## config.mk

```make
export PLATFORM = ihp-sg13g2
export DESIGN_NAME = seg_scan_display_flat
export DESIGN_NICKNAME = d
export VERILOG_FILES = /design/src/rtl/seg_pkg.sv /design/src/rtl/seg_scan_display_if.sv /design/src/rtl/seg_hex_decoder.sv /design/src/rtl/seg_scan_display.sv /design/src/flat_wrapper.sv
export SDC_FILE = /design/constraint.sdc
export NUM_CORES = 1
export LEC_CHECK = 0
export ABC_AREA = 1
export BUFFER_PORTS_ARGS = -buffer_cell sg13g2_buf_2
export CORE_ASPECT_RATIO = 0.6
export CORE_MARGIN = 24
export CORE_UTILIZATION = 58
export DETAILED_ROUTE_END_ITERATION = 8
export PLACE_DENSITY = 0.86
export SYNTH_ARGS = -nofsm -noshare
export SYNTH_HDL_FRONTEND = slang
export SYNTH_HIERARCHICAL = 1
export SYNTH_SLANG_ARGS = --single-unit
```

## constraint.sdc

```tcl
create_clock -name clk -period 6.6 [get_ports clk]
set_input_delay 0.99 -clock clk [delete_from_list [all_inputs] [get_ports clk]]
set_output_delay 0.99 -clock clk [all_outputs]
set_load 0.02 [all_outputs]
```

## src/rtl/seg_pkg.sv

```systemverilog
// Shared constants for the 7-segment scan driver: segment bit positions and the hex glyph table.
package seg_pkg;

   localparam int SEG_W  = 8;
   localparam int SEG_A  = 0;
   localparam int SEG_B  = 1;
   localparam int SEG_C  = 2;
   localparam int SEG_D  = 3;
   localparam int SEG_E  = 4;
   localparam int SEG_F  = 5;
   localparam int SEG_G  = 6;
   localparam int SEG_DP = 7;

   typedef logic [SEG_W-1:0] seg_pattern_t;

   // Active-high {g,f,e,d,c,b,a} glyphs for 0..F (lower-case b and d)
   localparam logic [6:0] HEX_SEG [16] = '{
      7'h3F, 7'h06, 7'h5B, 7'h4F, 7'h66, 7'h6D, 7'h7D, 7'h07,
      7'h7F, 7'h6F, 7'h77, 7'h7C, 7'h39, 7'h5E, 7'h79, 7'h71
   };

endpackage

```

## src/rtl/seg_scan_display_if.sv

```systemverilog
// Bundle of display data inputs and board-facing scan outputs for seg_scan_display.
interface seg_scan_display_if #(
   parameter int N_DIGITS = 8
);
   logic [4*N_DIGITS-1:0]      digits;
   logic [N_DIGITS-1:0]        en;
   logic [N_DIGITS-1:0]        en_point;
   logic [N_DIGITS-1:0]        blink;
   logic [3:0]                 brightness;
   logic [N_DIGITS-1:0]        seg_en;
   logic [seg_pkg::SEG_W-1:0]  seg_out;
   logic                       frame_start;

   modport master (
      output digits, en, en_point, blink, brightness,
      input  seg_en, seg_out, frame_start
   );

   modport slave (
      input  digits, en, en_point, blink, brightness,
      output seg_en, seg_out, frame_start
   );
endinterface

```

## src/rtl/seg_hex_decoder.sv

```systemverilog
// Combinational hex digit plus decimal point to active-high 8-bit segment pattern.
module seg_hex_decoder
   import seg_pkg::*;
(
   input  logic [3:0]       value_i,
   input  logic             dp_i,
   output logic [SEG_W-1:0] pattern_o
);

   always_comb begin
      pattern_o               = '0;
      pattern_o[SEG_G:SEG_A]  = HEX_SEG[value_i];
      pattern_o[SEG_DP]       = dp_i;
   end

endmodule

```

## src/rtl/seg_scan_display.sv

```systemverilog
// Time-multiplexed 7-segment scanner with blink, 16-level PWM brightness,
// a per-slot blanking gap and a once-per-frame input snapshot.
module seg_scan_display
   import seg_pkg::*;
#(
   parameter int N_DIGITS        = 8,
   parameter int TICKS_PER_DIGIT = 50000,
   parameter int BLANK_TICKS     = 500,
   parameter int BLINK_FRAMES    = 250,
   parameter bit SEG_ACTIVE_LOW  = 1'b1
) (
   input  logic               clk,
   input  logic               rst_n,
   seg_scan_display_if.slave  bus
);

   localparam int TICK_W  = $clog2(TICKS_PER_DIGIT);
   localparam int SLOT_W  = (N_DIGITS > 1) ? $clog2(N_DIGITS) : 1;
   localparam int FRAME_W = (BLINK_FRAMES > 1) ? $clog2(BLINK_FRAMES) : 1;
   localparam int WINDOW  = TICKS_PER_DIGIT - BLANK_TICKS;
   localparam int PROD_W  = $clog2(WINDOW * 15 + 1);
   localparam logic [SEG_W-1:0] SEG_OFF = SEG_ACTIVE_LOW ? {SEG_W{1'b1}} : {SEG_W{1'b0}};

   logic [TICK_W-1:0]     tick_q, tick_d;
   logic [SLOT_W-1:0]     slot_q, slot_d;
   logic [FRAME_W-1:0]    frameCnt_q, frameCnt_d;
   logic                  blinkPhase_q, blinkPhase_d;
   logic                  frameStart_q, frameStart_d;
   logic                  frameEnd;

   logic [4*N_DIGITS-1:0] digitsSnap_q;
   logic [N_DIGITS-1:0]   enSnap_q;
   logic [N_DIGITS-1:0]   pointSnap_q;
   logic [N_DIGITS-1:0]   blinkSnap_q;
   logic [3:0]            brightSnap_q;

   logic [N_DIGITS-1:0]   segEn_q, segEn_d;
   logic [SEG_W-1:0]      segOut_q, segOut_d;

   logic [3:0]            curDigit;
   logic                  curEn, curPoint, curBlink;
   logic [TICK_W-1:0]     tickOff;
   logic [PROD_W-1:0]     onTime, window;
   logic                  lit;
   seg_pattern_t          pattern;

   // The last tick of the last slot closes a frame: snapshot, frame_start and blink bookkeeping all key off it
   always_comb begin
      frameEnd     = (tick_q == TICK_W'(TICKS_PER_DIGIT - 1)) && (slot_q == SLOT_W'(N_DIGITS - 1));
      tick_d       = tick_q + TICK_W'(1);
      slot_d       = slot_q;
      frameCnt_d   = frameCnt_q;
      blinkPhase_d = blinkPhase_q;
      frameStart_d = frameEnd;
      if (tick_q == TICK_W'(TICKS_PER_DIGIT - 1)) begin
         tick_d = '0;
         slot_d = (slot_q == SLOT_W'(N_DIGITS - 1)) ? '0 : slot_q + SLOT_W'(1);
      end
      if (frameEnd) begin
         if (frameCnt_q == FRAME_W'(BLINK_FRAMES - 1)) begin
            frameCnt_d   = '0;
            blinkPhase_d = ~blinkPhase_q;
         end else begin
            frameCnt_d = frameCnt_q + FRAME_W'(1);
         end
      end
   end

   always_ff @(posedge clk or negedge rst_n) begin
      if (!rst_n) begin
         tick_q       <= '0;
         slot_q       <= '0;
         frameCnt_q   <= '0;
         blinkPhase_q <= 1'b0;
         frameStart_q <= 1'b0;
      end else begin
         tick_q       <= tick_d;
         slot_q       <= slot_d;
         frameCnt_q   <= frameCnt_d;
         blinkPhase_q <= blinkPhase_d;
         frameStart_q <= frameStart_d;
      end
   end

   always_ff @(posedge clk or negedge rst_n) begin
      if (!rst_n) begin
         digitsSnap_q <= '0;
         enSnap_q     <= '0;
         pointSnap_q  <= '0;
         blinkSnap_q  <= '0;
         brightSnap_q <= '0;
      end else if (frameEnd) begin
         digitsSnap_q <= bus.digits;
         enSnap_q     <= bus.en;
         pointSnap_q  <= bus.en_point;
         blinkSnap_q  <= bus.blink;
         brightSnap_q <= bus.brightness;
      end
   end

   // PWM compares tick offset against the window scaled by brightness/15 without a divider
   always_comb begin
      curDigit = '0;
      curEn    = 1'b0;
      curPoint = 1'b0;
      curBlink = 1'b0;
      for (int i = 0; i < N_DIGITS; i++) begin
         if (slot_q == SLOT_W'(i)) begin
            curDigit = digitsSnap_q[4*i +: 4];
            curEn    = enSnap_q[i];
            curPoint = pointSnap_q[i];
            curBlink = blinkSnap_q[i];
         end
      end
      tickOff = tick_q - TICK_W'(BLANK_TICKS);
      onTime  = PROD_W'(tickOff) * PROD_W'(15);
      window  = PROD_W'(WINDOW) * PROD_W'(brightSnap_q);
      lit     = (tick_q >= TICK_W'(BLANK_TICKS)) && (onTime < window)
                && curEn && !(curBlink && blinkPhase_q);
   end

   seg_hex_decoder u_decoder (
      .value_i   (curDigit),
      .dp_i      (curPoint),
      .pattern_o (pattern)
   );

   always_comb begin
      segEn_d  = '1;
      segOut_d = SEG_OFF;
      if (lit) begin
         for (int i = 0; i < N_DIGITS; i++) begin
            segEn_d[i] = (slot_q != SLOT_W'(i));
         end
         segOut_d = SEG_ACTIVE_LOW ? ~pattern : pattern;
      end
   end

   always_ff @(posedge clk or negedge rst_n) begin
      if (!rst_n) begin
         segEn_q  <= '1;
         segOut_q <= SEG_OFF;
      end else begin
         segEn_q  <= segEn_d;
         segOut_q <= segOut_d;
      end
   end

   assign bus.seg_en      = segEn_q;
   assign bus.seg_out     = segOut_q;
   assign bus.frame_start = frameStart_q;

endmodule

```

## src/flat_wrapper.sv

```systemverilog
// flat-port wrapper written by rule: the top's interface ports become plain ports
module seg_scan_display_flat import seg_pkg::*;
#(
   parameter int N_DIGITS        = 8,
   parameter int TICKS_PER_DIGIT = 50000,
   parameter int BLANK_TICKS     = 500,
   parameter int BLINK_FRAMES    = 250,
   parameter bit SEG_ACTIVE_LOW  = 1'b1
)
  (clk, rst_n, bus_digits, bus_en, bus_en_point, bus_blink, bus_brightness, bus_seg_en, bus_seg_out, bus_frame_start);
  seg_scan_display_if #(.N_DIGITS(N_DIGITS)) bus_i ();
  input  logic clk;
  input  logic rst_n;
  input wire logic [$bits(bus_i.digits)-1:0] bus_digits;
  input wire logic [$bits(bus_i.en)-1:0] bus_en;
  input wire logic [$bits(bus_i.en_point)-1:0] bus_en_point;
  input wire logic [$bits(bus_i.blink)-1:0] bus_blink;
  input wire logic [$bits(bus_i.brightness)-1:0] bus_brightness;
  output wire logic [$bits(bus_i.seg_en)-1:0] bus_seg_en;
  output wire logic [$bits(bus_i.seg_out)-1:0] bus_seg_out;
  output wire logic [$bits(bus_i.frame_start)-1:0] bus_frame_start;
  assign bus_i.digits = bus_digits;
  assign bus_i.en = bus_en;
  assign bus_i.en_point = bus_en_point;
  assign bus_i.blink = bus_blink;
  assign bus_i.brightness = bus_brightness;
  assign bus_seg_en = bus_i.seg_en;
  assign bus_seg_out = bus_i.seg_out;
  assign bus_frame_start = bus_i.frame_start;
  seg_scan_display #(.N_DIGITS(N_DIGITS), .TICKS_PER_DIGIT(TICKS_PER_DIGIT), .BLANK_TICKS(BLANK_TICKS), .BLINK_FRAMES(BLINK_FRAMES), .SEG_ACTIVE_LOW(SEG_ACTIVE_LOW)) u_core (.clk(clk), .rst_n(rst_n), .bus(bus_i));
endmodule
```

## Word level (Yosys, flattened, before mapping)

Memories as Yosys holds them, arrays and structs flattened.
Cells that the tools add are included.

| storage, ports and cells | value |
|---|---|
| register bits | 105 |
| bits in latches | 0 |
| memory bits (writable) | 0 |
| memory bits (read-only) | 112 |
| output and inout bits | 17 |
| logic and storage cells | 89 |
| memories kept | 1 |

Memory list:

| name | depth | width | read ports | clocked after memory_dff | write ports | line | text |
|---|---|---|---|---|---|---|---|
| (name not given) | 16 | 7 | 1 | 0 | 0 | seg_hex_decoder.sv:12 | `pattern_o[SEG_G:SEG_A] = HEX_SEG[value_i];` |

| operators by class | value |
|---|---|
| add/subtract/negate cells | 4 |
| $mul | 2 |
| divide/modulo/power cells | 0 |
| $lt $le $gt $ge | 3 |
| eq/ne operators | 16 |
| shifts and indexed selects | 0 |
| muxes and demuxes | 39 |
| bitwise operators | 3 |
| reduce and logical (&&, ||, !) cells | 9 |

Operators by type and width:

| operator | count |
|---|---|
| 4-bit two-way mux | 8 |
| 1-bit two-way mux | 24 |
| 8-bit two-way mux | 3 |
| 20-bit < comparator | 1 |
| 16-bit by 4-bit multiplier with 20-bit output (second input constant) | 1 |
| 14-bit by 4-bit multiplier with 18-bit output (first input constant) | 1 |
| 16-bit by 1-bit adder with 16-bit output (second input constant) | 1 |
| 16-bit == test (second input constant) | 1 |
| 16-bit by 9-bit greater-or-equal comparator with 1-bit output (second input constant) | 1 |
| 16-bit two-way mux | 1 |
| 16-bit by 9-bit subtractor with 16-bit output (second input constant) | 1 |
| 7-bit two-way mux | 2 |
| 3-bit == test (second input constant) | 4 |
| 3-bit inequality test (second input constant) | 4 |
| 8-bit by 1-bit adder with 8-bit output (second input constant) | 1 |
| 8-bit == test (second input constant) | 1 |
| 8-bit inverter | 1 |
| 3-bit by 2-bit == test with 1-bit output (second input constant) | 2 |
| 3-bit by 2-bit inequality test with 1-bit output (second input constant) | 2 |
| 5-bit greater-or-equal comparator (second input constant) | 1 |
| 1-bit logical AND | 5 |
| 4-bit inverter with 5-bit output | 1 |
| 3-bit by 1-bit adder with 3-bit output (second input constant) | 1 |
| 3-bit by 1-bit == test with 1-bit output (second input constant) | 1 |
| 7 further kinds | 7 |

## Longest topological paths before layout

Gate-level depths: netlist (run 1).

| depth | value |
|---|---|
| word-level depth | 15 |
| depth in mapped cells | 38 |

## By module

Netlist (run 1), hierarchy kept.

By module, submodules not included:

| module | instances | cells each | area each (µm²) | seq. area each (µm²) |
|---|---|---|---|---|
| seg_scan_display | 1 | 930 | 12763.1 | 5143.8 |
| seg_hex_decoder | 1 | 39 | 386.4 | 0.0 |

## Worst setup path after synthesis (run 1)

Ideal clock, no wire load.

| timing path | value |
|---|---|
| kind | register to register |
| start | register u_core.tick_q[2] |
| end | register u_core.segEn_q[4] (netlist: u_core/bus.seg_en[4]) |
| setup time | 0.127 ns |
| arrival | 2.401 ns |
| required time | 6.473 ns |
| slack | 4.072 ns |
| cell stages (with the launch flop) | 37 |
| clock period less this slack | 2.528 ns |
| path through | dfrbpq_1 buf_8 nor2_2 buf_8 nor2b_2 nand3_1 nor2_2 nand2_2 nand2b_2 nand2_1 nand2_2 inv_2 nand2_1 nand2_1 xnor2_1 nand2_1 nor2b_2 inv_1 nand2_1 nand2_1 nand2_1 nand2_1 nor2_1 nand2_2 nand2_2 nand2_2 nand2_1 nand2b_2 nand2_2 nand2_1 nand2b_1 nor2_1 nor2_2 nor2b_2 buf_8 buf_16 nor3_2 |

| between the ends | value |
|---|---|
| longest elaborated chain between the ends | 7 |
| elaborated cells between the ends (all ways) | 8 |

RTL lines:

| what | line | text |
|---|---|---|
| start: declaration | seg_scan_display.sv:24 | `logic [TICK_W-1:0] tick_q, tick_d;` |
| start signal: assignment | seg_scan_display.sv:77 | `tick_q <= tick_d;` |
| 16-bit by 9-bit subtractor with 16-bit output | seg_scan_display.sv:115 | `tickOff = tick_q - TICK_W'(BLANK_TICKS);` |
| 16-bit by 4-bit multiplier with 20-bit output | seg_scan_display.sv:116 | `onTime = PROD_W'(tickOff) * PROD_W'(15);` |
| 20-bit < comparator | seg_scan_display.sv:118 | `lit = (tick_q >= TICK_W'(BLANK_TICKS)) && (onTime < window)` |
| 1-bit logical AND * | seg_scan_display.sv:118 |  |
| 1-bit logical AND * (2 in series) | seg_scan_display.sv:119 | `&& curEn && !(curBlink && blinkPhase_q);` |
| 8-bit two-way mux * | seg_scan_display.sv:131 | `if (lit) begin` |
| end signal: assignment | seg_scan_display.sv:144 | `segEn_q <= segEn_d;` |
| end: declaration | seg_scan_display.sv:37 | `logic [N_DIGITS-1:0] segEn_q, segEn_d;` |

Mark *: on every way between the ends. The rest lies on a longest branch, timed or not.
A chain may end at the register's enable or synchronous reset.

## Worst setup path in the final report (run 1)

| timing path | value |
|---|---|
| start | register u_core.tick_q[4] |
| end | register u_core.segEn_q[7] (netlist: u_core/bus.seg_en[7]) |

Same word-level chain as after synthesis.

==> flow_summary.toml, run 1 <==
[timing]
tns_ps = 0
rsz0062_at_grt = "false"
worst_slew_pin_slew_ps = 584.8
slew_headroom_pct = 76.68
finalCritPeriodShare_pct = 48.31
timing_hold_violations_final = 0
clock.fmax_mhz = 313.6
finalMaxSlewViolations = 0
layout_setup_ws_ps = 3412
period_minus_slack_ps = 3188
drv_fanout = 1
hold_slack_ps = 264.7
skew_ps = 8.616
setup_viol = 0

[cells_and_area]
drive_gt1_share_pct = 16.03
diodes = 0
utilization_pct = 65.78
final_common_cell = "nand2_1"
final_cell_mix = "nand2_1 (209), inv_1 (130), dfrbpq_1 (105)"
nets = 1130
syn2layout_area_growth_pct = 10.00

[route]
post_drt_wl_per_cell_um = 24.75
vias_per_cell = 6.257
ant_nets = 0
vias = 6714
remaining_drc_errors = 0
drtIter0Drc = 392
wl_mm = 26.55
dr.pass1.iters = 5

[power_and_ir_drop]
ir_drop_mv = 2.352
p_per_area_nw_per_um2 = 100.6
fin_total_pwr_w = 0.001456
leakage_nw = 559.4

[cts]
numCtsBuffers = 17
root_buffer = "buf_8"
clockBufferDepth = 2
cts_sinks = 105
insertion_delay_ps = 300
h-tree-depth = 4
clk_pin_slew_worst_paths_ps = 30
cts_hold_buf = 0
cts-resized-gates = 0
postCtsSetupBuffers = 0
cts_tree = "done"

[synth]
syn_area_um2 = 13150
yosysUniqueCellTypes = 33
yosys_warnings = 5
synth_ff_type = "dfrbpq_1"
syn_nets = 1031
yosysTopAreaCell = "dfrbpq_1"
yosysSeqAreaShare_pct = 39.12
syn-mean-instance-area_um2 = 13.57
synthTopCellsByArea = "dfrbpq_1 (39%), nand2_1 (12%), mux2_1 (7.6%)"
yosysTopAreaCellShare_pct = 39.12
syn_inst = 969
ys_ff_latch = 105

[run_status]
violations = "fanout limit"
status = "finished, violations left"

[floorplan]
io_pins = 79
die_h_um = 164.6
rows = 30
initial_core_util_pct = 59.80
taps = 0
coreArea_um2 = 21990
die_area_um2 = 39910
die_w_um = 242.4

[critical_path]
worst-setup-path-type = "flip-flop to flip-flop"
crit_path_start_kind = "flip-flop"
endpoint_kind = "flip-flop"
cp.required_ps = 6750
cp.arrival_ps = 3340
cp_max_fo = 8

[grt]
grt_pass1_vias = 6836
grt_overflow = 0
grt.total_usage_pct = 8.942
antenna_found_initial = 0
grt_max_degree = 17
grt_pass1_wl_mm = 42.31

[min_path]
hold_class = "flip-flop to flip-flop"

[place]
pre_cts_slack_ps = 3564
hpwl_mm = 20.84
gp_congestion = 0.4877
portBuffers = 78

[run]
maxCapViolCount = 0
## cell families after synthesis
logic type | Yosys count | synth area share [%]
buf+inv | 166 | 8.996
flops | 105 | 39.12
xor+xnor | 40 | 4.415
compound gates | 106 | 7.870
mux | 55 | 7.589
simple gates | 497 | 32.01
## cell type report
| cell class | count | area [µm²] |
|---|---|---|
| clock buffers | 17 | 749.3 |
| clock inverters | 7 | 38.10 |
| fillers | 1068 | 7524 |
| inverters | 133 | 749.3 |
| multi-input cells | 698 | 6824 |
| flip-flops and latches | 105 | 5144 |
| repair buffers | 113 | 961.6 |
## worst max-delay path: stages, from the launching register on
cell      delay (ps)
dfrbpq_1         270
inv_2            100
nor3_1           160
nand3_1          190
nor2_1           100
nor2_1            80
nand3_1           80
nand2_1          240
inv_2            110
nand2_1           90
a21oi_1          140
inv_1             70
nand3_1           80
nand3_1          110
nand3_1          110
nand2_2          110
nor2_2            60
nand3_1          130
nand2_2           50
nand2_2           70
nand2_2           40
nand3_1           90
nand3_1           70
nand2_1           70
nor2_2            60
nor2b_2           50
buf_1            180
nor3_1           130
## metal layers
metal   GRT usage (%)  wire length (µm)
Metal2          21.35             13080
Metal3          14.95             12130
Metal4         0.2133              1321
Metal5              0                25
## cells in the mapped netlist (15+ instances only)
cell / instances
a21oi_1: 50
a22oi_1: 32
buf_1: 16
dfrbpq_1: 105
inv_1: 123
mux2_1: 55
nand2_1: 209
nand2_2: 38
nand3_1: 61
nand4_1: 15
nor2_1: 87
nor3_1: 26
o21ai_1: 21
xnor2_1: 33
## registers in the layout (all words and copies together) (netlist names), 4 cells and up
| name | flops |
|---|---|
| u_core/blinkSnap_q | 8 |
| u_core/brightSnap_q | 4 |
| u_core/bus.seg_en | 8 |
| u_core/bus.seg_out | 8 |
| u_core/digitsSnap_q | 32 |
| u_core/enSnap_q | 8 |
| u_core/frameCnt_q | 8 |
| u_core/pointSnap_q | 8 |
| u_core/tick_q | 16 |
## path summary, 6_finish.rpt
check | from | end | slack (ps) | cells after the start
min in group asynchronous | rst_n | u_core/bus.seg_out[5] | 920 | 1
setup reg to reg | u_core/tick_q[4] | u_core/bus.seg_en[7] | 3410 | 27
max in group asynchronous | rst_n | u_core/tick_q[10] | 4630 | 5
hold reg to reg | u_core/tick_q[0] | u_core/tick_q[0] | 260 | 1
setup / recovery | u_core/tick_q[4] | u_core/bus.seg_en[7] | 3410 | 27
hold / removal | u_core/tick_q[0] | u_core/tick_q[0] | 260 | 1
## power by group
group	switching [W]	total, W	internal [W]
sequential	0.00000123	0.000860	0.000859
clock	0.000186	0.000553	0.000366
combinational	0.0000251	0.0000430	0.0000178
## through the flow
step                instances  cell area [µm²]
floorplan                 969            13150
global placement         1049            13680
detailed placement       1049            13680
CTS                      1073            14470
global route             1073            14470
finish                   1073            14470
Power figures use the tool's default switching activity.
==> run 2: changes to the inputs <==
==> constraint.sdc (replaced) <==
create_clock -name clk -period 3.1 [get_ports clk]
set_input_delay 0.465 -clock clk [delete_from_list [all_inputs] [get_ports clk]]
set_output_delay 0.465 -clock clk [all_outputs]
set_load 0.02 [all_outputs]
==> run 2 against run 1 <==
  * The run still ends with fanout limit unresolved
  * Sequential power rose by 110%
  * Final cell count grew 1.1%
  * Critical path depth is 6 lower
  * Non-clock buffer count is 12 higher
  * Count of clock-buffer cells in the layout unchanged
  * Register-to-register slack lost 3200 ps
  * Sequential cell count unchanged
  * Global-route usage decreased by 0.051 points
  * Combinational power is 110% higher
==> flow_summary.toml, run 2 (synthesis gave the netlist of run 1 again) <==
[cts]
clockBufferDepth = 2
h-tree-depth = 4
cts_tree = "done"
insertion_delay_ps = 300
root_buffer = "buf_8"
clk_pin_slew_worst_paths_ps = 30
numCtsBuffers = 17
cts_hold_buf = 0
cts_sinks = 105

[power_and_ir_drop]
p_per_area_nw_per_um2 = 212.7
ir_drop_mv = 10.27
leakage_nw = 551.1
fin_total_pwr_w = 0.003107

[timing]
clock.fmax_mhz = 345.5
worst_slew_pin_slew_ps = 583.3
skew_ps = 7.536
drv_fanout = 1
finalMaxSlewViolations = 0
tns_ps = 0
setup_viol = 0
timing_hold_violations_final = 0
hold_slack_ps = 270.0
period_minus_slack_ps = 2895
finalCritPeriodShare_pct = 93.37
slew_headroom_pct = 76.74

[floorplan]
die_area_um2 = 39910
die_w_um = 242.4
rows = 30
coreArea_um2 = 21990
initial_core_util_pct = 59.80
io_pins = 79
die_h_um = 164.6
taps = 0

[grt]
gr-usage-metal3_pct = 14.70
grt_pass1_vias = 6659
grt_overflow = 0
grt_max_degree = 17
use_metal4_pct = 0.2021
antenna_found_initial = 0
grt_pass1_wl_mm = 41.72
grt.total_usage_pct = 8.891
grt_use_metal2_pct = 21.46
top_usage_layer = "Metal2"

[route]
wl_mm = 26.95
ant_nets = 0
vias = 6733
vias_per_cell = 6.206
drtIter0Drc = 460
remaining_drc_errors = 0
post_drt_wl_per_cell_um = 24.83
dr.pass1.iters = 5

[critical_path]
worst-r2r-cell-count = 21
cp.arrival_ps = 3060
cp_cell_sequence = "nor2_2 > nor2b_2 > nand3_1 > nor2_2 > nand2_2 > nand2b_2 > nor2_2 > nand4_1 > xnor2_1 > nand2_1 > nand2_1 > xnor2_1 > xor2_1 > nand2_1 > a21oi_1 > nand4_1 > nand3_1 > nand3_1 > buf_2 > buf_2 > nor3_2"
endpoint_kind = "flip-flop"
crit_path_start_kind = "flip-flop"
cp.required_ps = 3270
crit_slowest_cell = "dfrbpq_2"
cp_max_fo = 8
worst-setup-path-type = "flip-flop to flip-flop"
max_stage_delay_ps = 220

[cells_and_area]
drive_gt1_share_pct = 17.24
fillers = 1077
reg.largest.list = "u_core/digitsSnap_q x32, u_core/tick_q x16"
diodes = 0
syn2layout_area_growth_pct = 11.11
regMostFlops = "u_core/digitsSnap_q"
final_common_cell = "nand2_1"
utilization_pct = 66.44
largest_reg_flops = 32
final_cell_mix = "nand2_1 (207), inv_1 (130), dfrbpq_1 (101)"
nets = 1142
final_cells = 1085

[place]
gp_congestion = 0.4964
hpwl_mm = 20.37
portBuffers = 78
dpl.cell_count = 1051

[run]
maxCapViolCount = 0

[run_status]
violations = "fanout limit"
status = "finished, violations left"

[min_path]
hold_class = "flip-flop to flip-flop"
hold_depth = 1
[run 2: cell types whose count changed in the layout (fill, tap and decap cells not counted), sizes merged]
cell	previous run	this run
buf	130	142
[run 2: area by class of cell]
type                            count  area (µm²)  area share, %
Inverter                          133       753.0          5.153
Timing Repair Buffer              125        1071          7.326
Clock inverter                      7       38.10         0.2608
Sequential cell                   105        5151          35.25
Clock buffer                       17       749.3          5.129
Multi-Input combinational cell    698        6849          46.88
[run 2: path summary, 6_finish.rpt]
kind	start	slack (ps)	endpoint
max	u_core/tick_q[3]	210	u_core/bus.seg_out[6]
min	u_core/tick_q[0]	270	u_core/tick_q[0]
max reg2reg	u_core/tick_q[3]	210	u_core/bus.seg_out[6]
min reg2reg	u_core/tick_q[0]	270	u_core/tick_q[0]
max in group asynchronous	rst_n	1930	u_core/frameCnt_q[3]
min in group asynchronous	rst_n	430	u_core/digitsSnap_q[21]
[run 2: through the flow]
stage                     area [µm²]  setup slack [ps]
after CTS                      14490             12.14
after floorplan                13150             572.0
final                          14610             205.4
after global routing           14610            -36.00
after detailed placement       13700             37.68
after global placement         13700             191.6
[run 2: metal layers]
layer | wire length [µm] | part of all wire (%)
Metal5 | 40 | 0.15
Metal4 | 1287 | 4.8
Metal3 | 12040 | 45
Metal2 | 13580 | 50
[run 2: report_power, final]
| part | switching, W | internal [W] | total, W |
|---|---|---|---|
| clock network | 0.000405 | 0.000779 | 0.00118 |
| logic | 0.0000528 | 0.0000390 | 0.0000919 |
| registers | 0.00000270 | 0.00183 | 0.00183 |
| total | 0.000460 | 0.00265 | 0.00311 |
[run 2: timing repair]
item                       CTS  global route
setup endpoints to repair    0            16
setup buffers                0            10
resized for setup            0            14
[run 2: worst max-delay path: cells and delay by family, from the launching register on]
kind                      cells  cell delay [ps]
xor gates and xnor gates      3              510
DFF                           1              220
buffers and inverters         2              310
and+or+nand+nor              15             1560
AOI/OAI and AO/OA             1              180
==> run 3: changes to the inputs <==
--- a/config.mk
+++ b/config.mk
@@ -11,7 +11,7 @@
 export CORE_MARGIN = 24
 export CORE_UTILIZATION = 58
 export DETAILED_ROUTE_END_ITERATION = 8
-export PLACE_DENSITY = 0.86
+export PLACE_DENSITY = 0.84
 export SYNTH_ARGS = -nofsm -noshare
 export SYNTH_HDL_FRONTEND = slang
 export SYNTH_HIERARCHICAL = 1
==> run 3 against run 2 <==
  * The flow still finishes with violations (fanout limit)
  * Power up 0.27%
  * Clock skew up 0.67 ps
  * Count of clock-buffer cells in the layout unchanged
  * Global-route usage down 0.11 points
  * Clock power about the same
  * Setup slack better by 52 ps
  * Register-to-register slack better by 50 ps
  * Sequential power about the same
  * First-iteration DRC count down 25%
==> flow_summary.toml, run 3 (synthesis gave the netlist of run 1 again) <==
[power_and_ir_drop]
fin_total_pwr_w = 0.003116
leakage_nw = 542.0
ir_drop_mv = 6.634
p_per_area_nw_per_um2 = 212.1

[cts]
h-tree-depth = 4
clk_pin_slew_worst_paths_ps = 30
insertion_delay_ps = 300
numCtsBuffers = 17
root_buffer = "buf_8"
clockBufferDepth = 2
cts_sinks = 105
cts_tree = "done"
cts_hold_buf = 0

[cells_and_area]
nets = 1150
drive_gt1_share_pct = 17.57
regMostFlops = "u_core/digitsSnap_q"
reg.largest.list = "u_core/digitsSnap_q x32, u_core/tick_q x16"
utilization_pct = 66.78
postLayoutCellArea_um2 = 14690
final_cell_mix = "nand2_1 (204), inv_1 (129), dfrbpq_1 (101)"
largest_reg_flops = 32
diodes = 0
final_common_cell = "nand2_1"
syn2layout_area_growth_pct = 11.67

[route]
remaining_drc_errors = 0
dr.pass1.iters = 5
ant_nets = 0
vias = 6666
vias_per_cell = 6.099
wl_mm = 26.49
drtIter0Drc = 343
post_drt_wl_per_cell_um = 24.24

[timing]
worst_slew_pin_slew_ps = 549.9
skew_ps = 8.201
finalCritPeriodShare_pct = 91.70
finalMaxSlewViolations = 0
setup_viol = 0
period_minus_slack_ps = 2843
hold_slack_ps = 256.0
clock.fmax_mhz = 351.8
tns_ps = 0
drv_fanout = 1
timing_hold_violations_final = 0
slew_headroom_pct = 78.07

[floorplan]
die_w_um = 242.4
initial_core_util_pct = 59.80
rows = 30
die_area_um2 = 39910
coreArea_um2 = 21990
io_pins = 79
taps = 0
die_h_um = 164.6

[critical_path]
cp.arrival_ps = 3020
worst-setup-path-type = "flip-flop to flip-flop"
endpoint_kind = "flip-flop"
cp.required_ps = 3280
crit_buf_inv = 3
crit_path_start_kind = "flip-flop"
max_stage_delay_ps = 230
path_delay_family = "simple AND/OR/NAND/NOR gates"
cp_max_fo = 8
crit_slowest_cell = "dfrbpq_2"
crit_top_cell = "nand2_1"

[place]
gp_congestion = 0.4940
hpwl_mm = 20.58
placedInstanceArea_um2 = 13710
portBuffers = 78

[grt]
grt_max_degree = 17
grt_pass1_wl_mm = 41.57
antenna_found_initial = 0
grt_overflow = 0
grt_pass1_vias = 6736
grt.total_usage_pct = 8.783

[run_status]
violations = "fanout limit"
status = "finished, violations left"

[run]
maxCapViolCount = 0

[min_path]
hold_class = "flip-flop to flip-flop"
==> run 3: final timing paths <==
kind	from	end	slack, ps	depth (start not counted)
setup / recovery	u_core/tick_q[2]	u_core/bus.seg_en[2]	260	32
setup reg to reg	u_core/tick_q[2]	u_core/bus.seg_en[2]	260	32
hold reg to reg	u_core/tick_q[0]	u_core/tick_q[0]	260	1
hold / removal	u_core/tick_q[0]	u_core/tick_q[0]	260	1
min in group asynchronous	rst_n	u_core/bus.seg_out[5]	430	1
max in group asynchronous	rst_n	u_core/frameCnt_q[0]	1880	4
==> run 3: final cells by class <==
cell class                 count  area, µm²
clock buffer                  17      749.3
clock inverter                 7      38.10
fill                        1081       7305
inverter                     133      754.8
multi-input combinational    698       6857
sequential                   105       5151
timing repair buffer         133       1136
==> run 3: stage by stage <==
step,instances,worst slack [ps]
after global routing,1093,-21.97
final,1093,257.4
after detailed placement,1052,67.51
after CTS,1076,64.53
after global placement,1052,187.7
after floorplan,969,572.0
==> run 3: timing repair <==
| item | in CTS | in global routing |
|---|---|---|
| endpoints found under the setup margin | 0 | 16 |
| setup buffers | 0 | 17 |
| resized for setup | 0 | 21 |
==> run 3: routing by layer <==
metal / vias to the layer above / wire (µm) / track usage (%)
Metal1: 3439 / - / -
Metal2: 3089 / 13140 / 20.26
Metal3: 136 / 12700 / 15.31
Metal4: 2 / 643 / 0.1010
Metal5: - / 9 / 0
==> run 3: where the power goes <==
group,switching (W),total [W],internal (W)
logic,0.0000529,0.0000920,0.0000390
registers,0.00000259,0.00183,0.00183
clock network,0.000413,0.00119,0.000779
total,0.000469,0.00312,0.00265
